--- config.mk ---
export PLATFORM = ihp-sg13g2
export DESIGN_NAME = adc_stim_sequencer
export DESIGN_NICKNAME = d
export VERILOG_FILES = /design/src/rtl/adc_stim_sequencer.sv
export SDC_FILE = /design/constraint.sdc
export NUM_CORES = 1
export LEC_CHECK = 0
export BUFFER_PORTS_ARGS = -buffer_cell sg13g2_buf_4
export CORE_UTILIZATION = 40
export CTS_CLUSTER_DIAMETER = 50
export DETAILED_ROUTE_END_ITERATION = 8
export GPL_TIMING_DRIVEN = 0
export PLACE_DENSITY = 0.68
export SYNTH_ARGS = -nofsm -noshare
export SYNTH_HDL_FRONTEND = slang
export SYNTH_SLANG_ARGS = --single-unit
--- constraint.sdc ---
create_clock -name adc_clk_i -period 5 [get_ports adc_clk_i]
set_clock_uncertainty 0.15 [all_clocks]
set_input_delay 0.5 -clock adc_clk_i [delete_from_list [all_inputs] [get_ports adc_clk_i]]
set_output_delay 0.5 -clock adc_clk_i [all_outputs]
set_load 0.005 [all_outputs]
--- src/rtl/adc_stim_sequencer.sv ---
// Table-driven ADC stimulus source: replays up to SEG segments of per-channel
// sample values and valid flags, each held for a programmed number of clocks.
module adc_stim_sequencer #(
  parameter int DW  = 14,
  parameter int CH  = 2,
  parameter int SEG = 8,
  parameter int CW  = 32
) (
  input  logic                    adc_clk_i,
  input  logic                    adc_rstn_i,
  input  logic                    cfg_we_i,
  input  logic [$clog2(SEG)-1:0]  cfg_addr_i,
  input  logic [CH*DW-1:0]        cfg_dat_i,
  input  logic [CH-1:0]           cfg_vmask_i,
  input  logic [CW-1:0]           cfg_dur_i,
  input  logic [$clog2(SEG):0]    num_seg_i,
  input  logic                    loop_i,
  input  logic                    start_i,
  input  logic                    stop_i,
  output logic [CH*DW-1:0]        dat_o,
  output logic [CH-1:0]           vld_o,
  output logic [$clog2(SEG)-1:0]  seg_o,
  output logic                    run_o,
  output logic                    done_o
);

  localparam int AW = $clog2(SEG);
  localparam int NW = AW + 1;

  typedef enum logic {
    IDLE = 1'b0,
    RUN  = 1'b1
  } state_e;

  state_e state_q, state_d;

  // Segment table; deliberately not reset so a programmed sequence survives
  // a reset of the sequencer.
  logic [CH*DW-1:0] tbl_dat_q [SEG];
  logic [CH*DW-1:0] tbl_dat_d [SEG];
  logic [CH-1:0]    tbl_vm_q  [SEG];
  logic [CH-1:0]    tbl_vm_d  [SEG];
  logic [CW-1:0]    tbl_dur_q [SEG];
  logic [CW-1:0]    tbl_dur_d [SEG];

  logic [CW-1:0]    cnt_q, cnt_d;
  logic [NW-1:0]    num_seg_q, num_seg_d;
  logic             loop_q, loop_d;
  logic [CH*DW-1:0] dat_q, dat_d;
  logic [CH-1:0]    vld_q, vld_d;
  logic [AW-1:0]    seg_q, seg_d;
  logic             done_q, done_d;

  logic             start_ok;
  logic             seg_last;
  logic             load_en;
  logic [AW-1:0]    load_idx;
  logic [CW-1:0]    load_dur;

  always_comb begin
    tbl_dat_d = tbl_dat_q;
    tbl_vm_d  = tbl_vm_q;
    tbl_dur_d = tbl_dur_q;
    if (cfg_we_i && (int'(cfg_addr_i) < SEG)) begin
      tbl_dat_d[cfg_addr_i] = cfg_dat_i;
      tbl_vm_d[cfg_addr_i]  = cfg_vmask_i;
      tbl_dur_d[cfg_addr_i] = cfg_dur_i;
    end
  end

  always_ff @(posedge adc_clk_i) begin
    tbl_dat_q <= tbl_dat_d;
    tbl_vm_q  <= tbl_vm_d;
    tbl_dur_q <= tbl_dur_d;
  end

  assign start_ok = start_i && !stop_i && (num_seg_i != '0) &&
                    (int'(num_seg_i) <= SEG);
  assign seg_last = (({1'b0, seg_q} + NW'(1)) == num_seg_q);

  // cnt_q holds the clocks remaining in the current segment minus one, so a
  // segment advances on the clock after the counter reaches zero.
  always_comb begin
    state_d   = state_q;
    cnt_d     = cnt_q;
    num_seg_d = num_seg_q;
    loop_d    = loop_q;
    dat_d     = dat_q;
    vld_d     = vld_q;
    seg_d     = seg_q;
    done_d    = 1'b0;
    load_en   = 1'b0;
    load_idx  = '0;
    load_dur  = '0;

    case (state_q)
      IDLE: begin
        if (start_ok) begin
          state_d   = RUN;
          num_seg_d = num_seg_i;
          loop_d    = loop_i;
          load_en   = 1'b1;
          load_idx  = '0;
        end
      end
      RUN: begin
        if (stop_i) begin
          state_d = IDLE;
          vld_d   = '0;
        end else if (cnt_q != '0) begin
          cnt_d = cnt_q - CW'(1);
        end else if (!seg_last) begin
          load_en  = 1'b1;
          load_idx = seg_q + AW'(1);
        end else if (loop_q) begin
          load_en  = 1'b1;
          load_idx = '0;
        end else begin
          state_d = IDLE;
          vld_d   = '0;
          done_d  = 1'b1;
        end
      end
      default: state_d = IDLE;
    endcase

    if (load_en) begin
      load_dur = tbl_dur_q[load_idx];
      dat_d    = tbl_dat_q[load_idx];
      vld_d    = tbl_vm_q[load_idx];
      seg_d    = load_idx;
      cnt_d    = (load_dur == '0) ? '0 : (load_dur - CW'(1));
    end
  end

  always_ff @(posedge adc_clk_i) begin
    if (!adc_rstn_i) begin
      state_q   <= IDLE;
      cnt_q     <= '0;
      num_seg_q <= '0;
      loop_q    <= 1'b0;
      dat_q     <= '0;
      vld_q     <= '0;
      seg_q     <= '0;
      done_q    <= 1'b0;
    end else begin
      state_q   <= state_d;
      cnt_q     <= cnt_d;
      num_seg_q <= num_seg_d;
      loop_q    <= loop_d;
      dat_q     <= dat_d;
      vld_q     <= vld_d;
      seg_q     <= seg_d;
      done_q    <= done_d;
    end
  end

  assign dat_o  = dat_q;
  assign vld_o  = vld_q;
  assign seg_o  = seg_q;
  assign run_o  = (state_q == RUN);
  assign done_o = done_q;

endmodule

==> flow_summary.ini <==
[route]
vias = 21400
first_pass_iters = 5
final_antenna_net_count = 0
drc = 0
via_per_inst = 6.29
drt-total-wl_um = 129000
drt_iter0_drc = 1419
wl_per_cell_um = 37.9

[floorplanning]
die_width_um = 395
ios = 110
tapCellCount = 0
start_util = 0.406
die_area_sq_um = 156000
coreArea_sq_um = 128000
fp-row-count = 94
fp.dieH_um = 395

[final_layout]
fin_util = 0.501
final_cells = 3401
antenna_cells = 0
design_area_sq_um = 64100
nets = 3413
area_growth_pct = 23.4
drive_above_1_share = 0.0911
final_cell_mix = dfrbpq_1, tiehi, mux2_1

[worst_setup_path]
cp.required_ns = 5.07
cp.arrival_ns = 4.91
cp-start-kind = flip-flop
path_class = reg2reg
r2r.worst_path.cells = 28
crit_fanout = 8
crit_start = seg_o[0]$_SDFFE_PN0P_
crit_top_cell = buf_1
rr_startpoint = seg_o[0]$_SDFFE_PN0P_
slowest_delay_ns = 0.27
endpoint = cnt_q[5]$_SDFFE_PN0P_
crit_slowest_cell = buf_1
worst_setup_path_end_kind = flip-flop
rrSetupSlack_ns = 0.15
rr_endpoint = cnt_q[5]$_SDFFE_PN0P_

[placement]
placed_cell_area_sq_um = 57900
place_ws_ns = -1.12
place.port_buffers = 45
dp_cells = 3222
hpwl_um = 101000
gp_congestion = 0.495

[sta]
hold_ws_ns = 0.155
worst_pin_slew_ns = 0.555
drv_slew = 0
hold_viol_final = 0
timing.final.crit_share = 0.969
setup_slack_ns = 0.153
drv_fanout = 1
max_freq_mhz = 206
final-setup-viol-count = 0
fin_crit_ns = 4.85
max_slew_margin = 0.779
rsz0062_at_grt = no

[power]
irDropWorstVdd_mv = 4.10
p_leak_uw = 4.45
power_density_nw_per_um2 = 226

[outcome]
status = finished with violations
violations = max-fanout violations

[global_routing]
grt-ovfl-total = 0
track_usage = 0.106
grt_pass1_vias = 22000
grt_antenna_before_repair = 0
grt_pass1_wl_um = 182000
grt_max_degree = 17

[synth]
yosysWarnings = 1
post_synth_num_cell_types = 37
synth_area_sq_um = 51900
netlist_instances = 2450
syn_avg_cell_area_sq_um = 21.2
synthFlopType = dfrbpq_1
ys_seq_area_frac = 0.536
ys_ff_latch = 568

[clock_tree]
h-tree-depth = 4
cts_tree = done
clk_latency_ns = 0.34
cts.sinks = 568
cts_root_buf = buf_16
clk_pin_slew_ns = 0.02
numCtsBuffers = 111
cts_max_path_buffers = 3

[job]
cap_viol_max_count = 0

[min_path]
hp-class = reg2reg
hold_start = dat_o[24]$_SDFFE_PN0P_
[Yosys cell counts, types with 5 or more instances]
master	number	area (sq um)
xor2_1	11	160
o21ai_1	172	1560
xnor2_1	13	189
nand4_1	14	152
a221oi_1	31	450
nor3_1	40	363
nor4_1	26	283
inv_1	39	212
nand2_1	160	1160
or3_1	13	165
buf_1	216	1570
nor2b_1	12	109
and2_1	23	209
nand3_1	69	626
buf_2	42	381
a21o_1	26	330
or2_1	15	136
nand3b_1	7	88.9
mux4_1	78	2970
and4_1	5	72.6
nor2_1	101	733
nand2b_1	44	399
and3_1	8	102
nor4_2	8	174
buf_4	17	247
a22oi_1	38	412
buf_8	12	283
mux2_1	516	9360
or4_1	5	72.6
dfrbpq_1	568	27800
a21oi_1	112	1020
[kinds of logic after synthesis]
logic type	share of synthesized area
xor gates and xnor gates	0.00671
muxes	0.238
DFF	0.536
other	0.000140
AOI/OAI and AO/OA	0.0729
and+or+nand+nor	0.0951
buffers and inverters	0.0518
[cell type report]
cell class | instances | area [sq um]
clock buffers | 134 | 5820
plain buffers | 287 | 2480
multi-input cells | 1555 | 21400
tie cells | 568 | 4120
fillers | 6963 | 63800
clock inverters | 42 | 323
inverters | 39 | 214
flip-flops and latches | 568 | 27800
repair buffers | 208 | 1870
[routing by layer]
layer / GRT usage / part of all wire / wire [um]
Metal2: 0.242 / 0.48 / 62000
Metal4: 0.00525 / 0.049 / 6360
Metal5: 0.00134 / 0.0046 / 598
Metal3: 0.180 / 0.46 / 59900
[metrics by stage]
step | power [uW] | TNS [ns]
after floorplan | 8640 | 0
after global placement | 9000 | 0
final | 14500 | 0
after CTS | 14500 | 0
after global routing | 14900 | 0
after detailed placement | 9070 | -23.48
[repair_timing]
item	4_1_cts	5_1_grt
endpoints found under the hold margin	0	0
resized for setup	9	9
pin swaps	0	3
setup buffers	0	3
endpoints found under the setup margin	44	22
hold buffers	0	0
[critical path, delay by kind of cell, from the launching register on]
kind | cells | cell delay, ns
buf+inv | 17 | 2.96
compound gates | 6 | 0.81
simple gates | 5 | 0.62
flops | 1 | 0.20
[sequential cells by signal, summed over array words and instances (netlist names)]
register,flops
dat_o,28
seg_o,3
run_o,1
tbl_vm_q,16
done_o,1
loop_q,1
num_seg_q,4
vld_o,2
cnt_q,32
tbl_dur_q,256
tbl_dat_q,224
[power by group]
group | switching, uW | total (uW) | internal [uW]
sequential | 337 | 7600 | 7260
combinational | 653 | 1470 | 817
clock | 1660 | 5420 | 3760
total | 2650 | 14500 | 11800
[how the worst min path moves through the flow]
| stage | to | slack, ns | cells after the start |
|---|---|---|---|
| floorplan | done_o$_SDFF_PP0_ | 0.10 | 1 |
| global placement | tbl_dur_q[89]$_DFFE_PP_ | 0.14 | 2 |
| detailed placement | tbl_dur_q[89]$_DFFE_PP_ | 0.15 | 2 |
| CTS | tbl_dur_q[89]$_DFFE_PP_ | 0.15 | 2 |
| global route | tbl_dur_q[45]$_DFFE_PP_ | 0.17 | 2 |
| finish | dat_o[24]$_SDFFE_PN0P_ | 0.15 | 2 |
No activity file was read; power rests on OpenSTA's default activity.
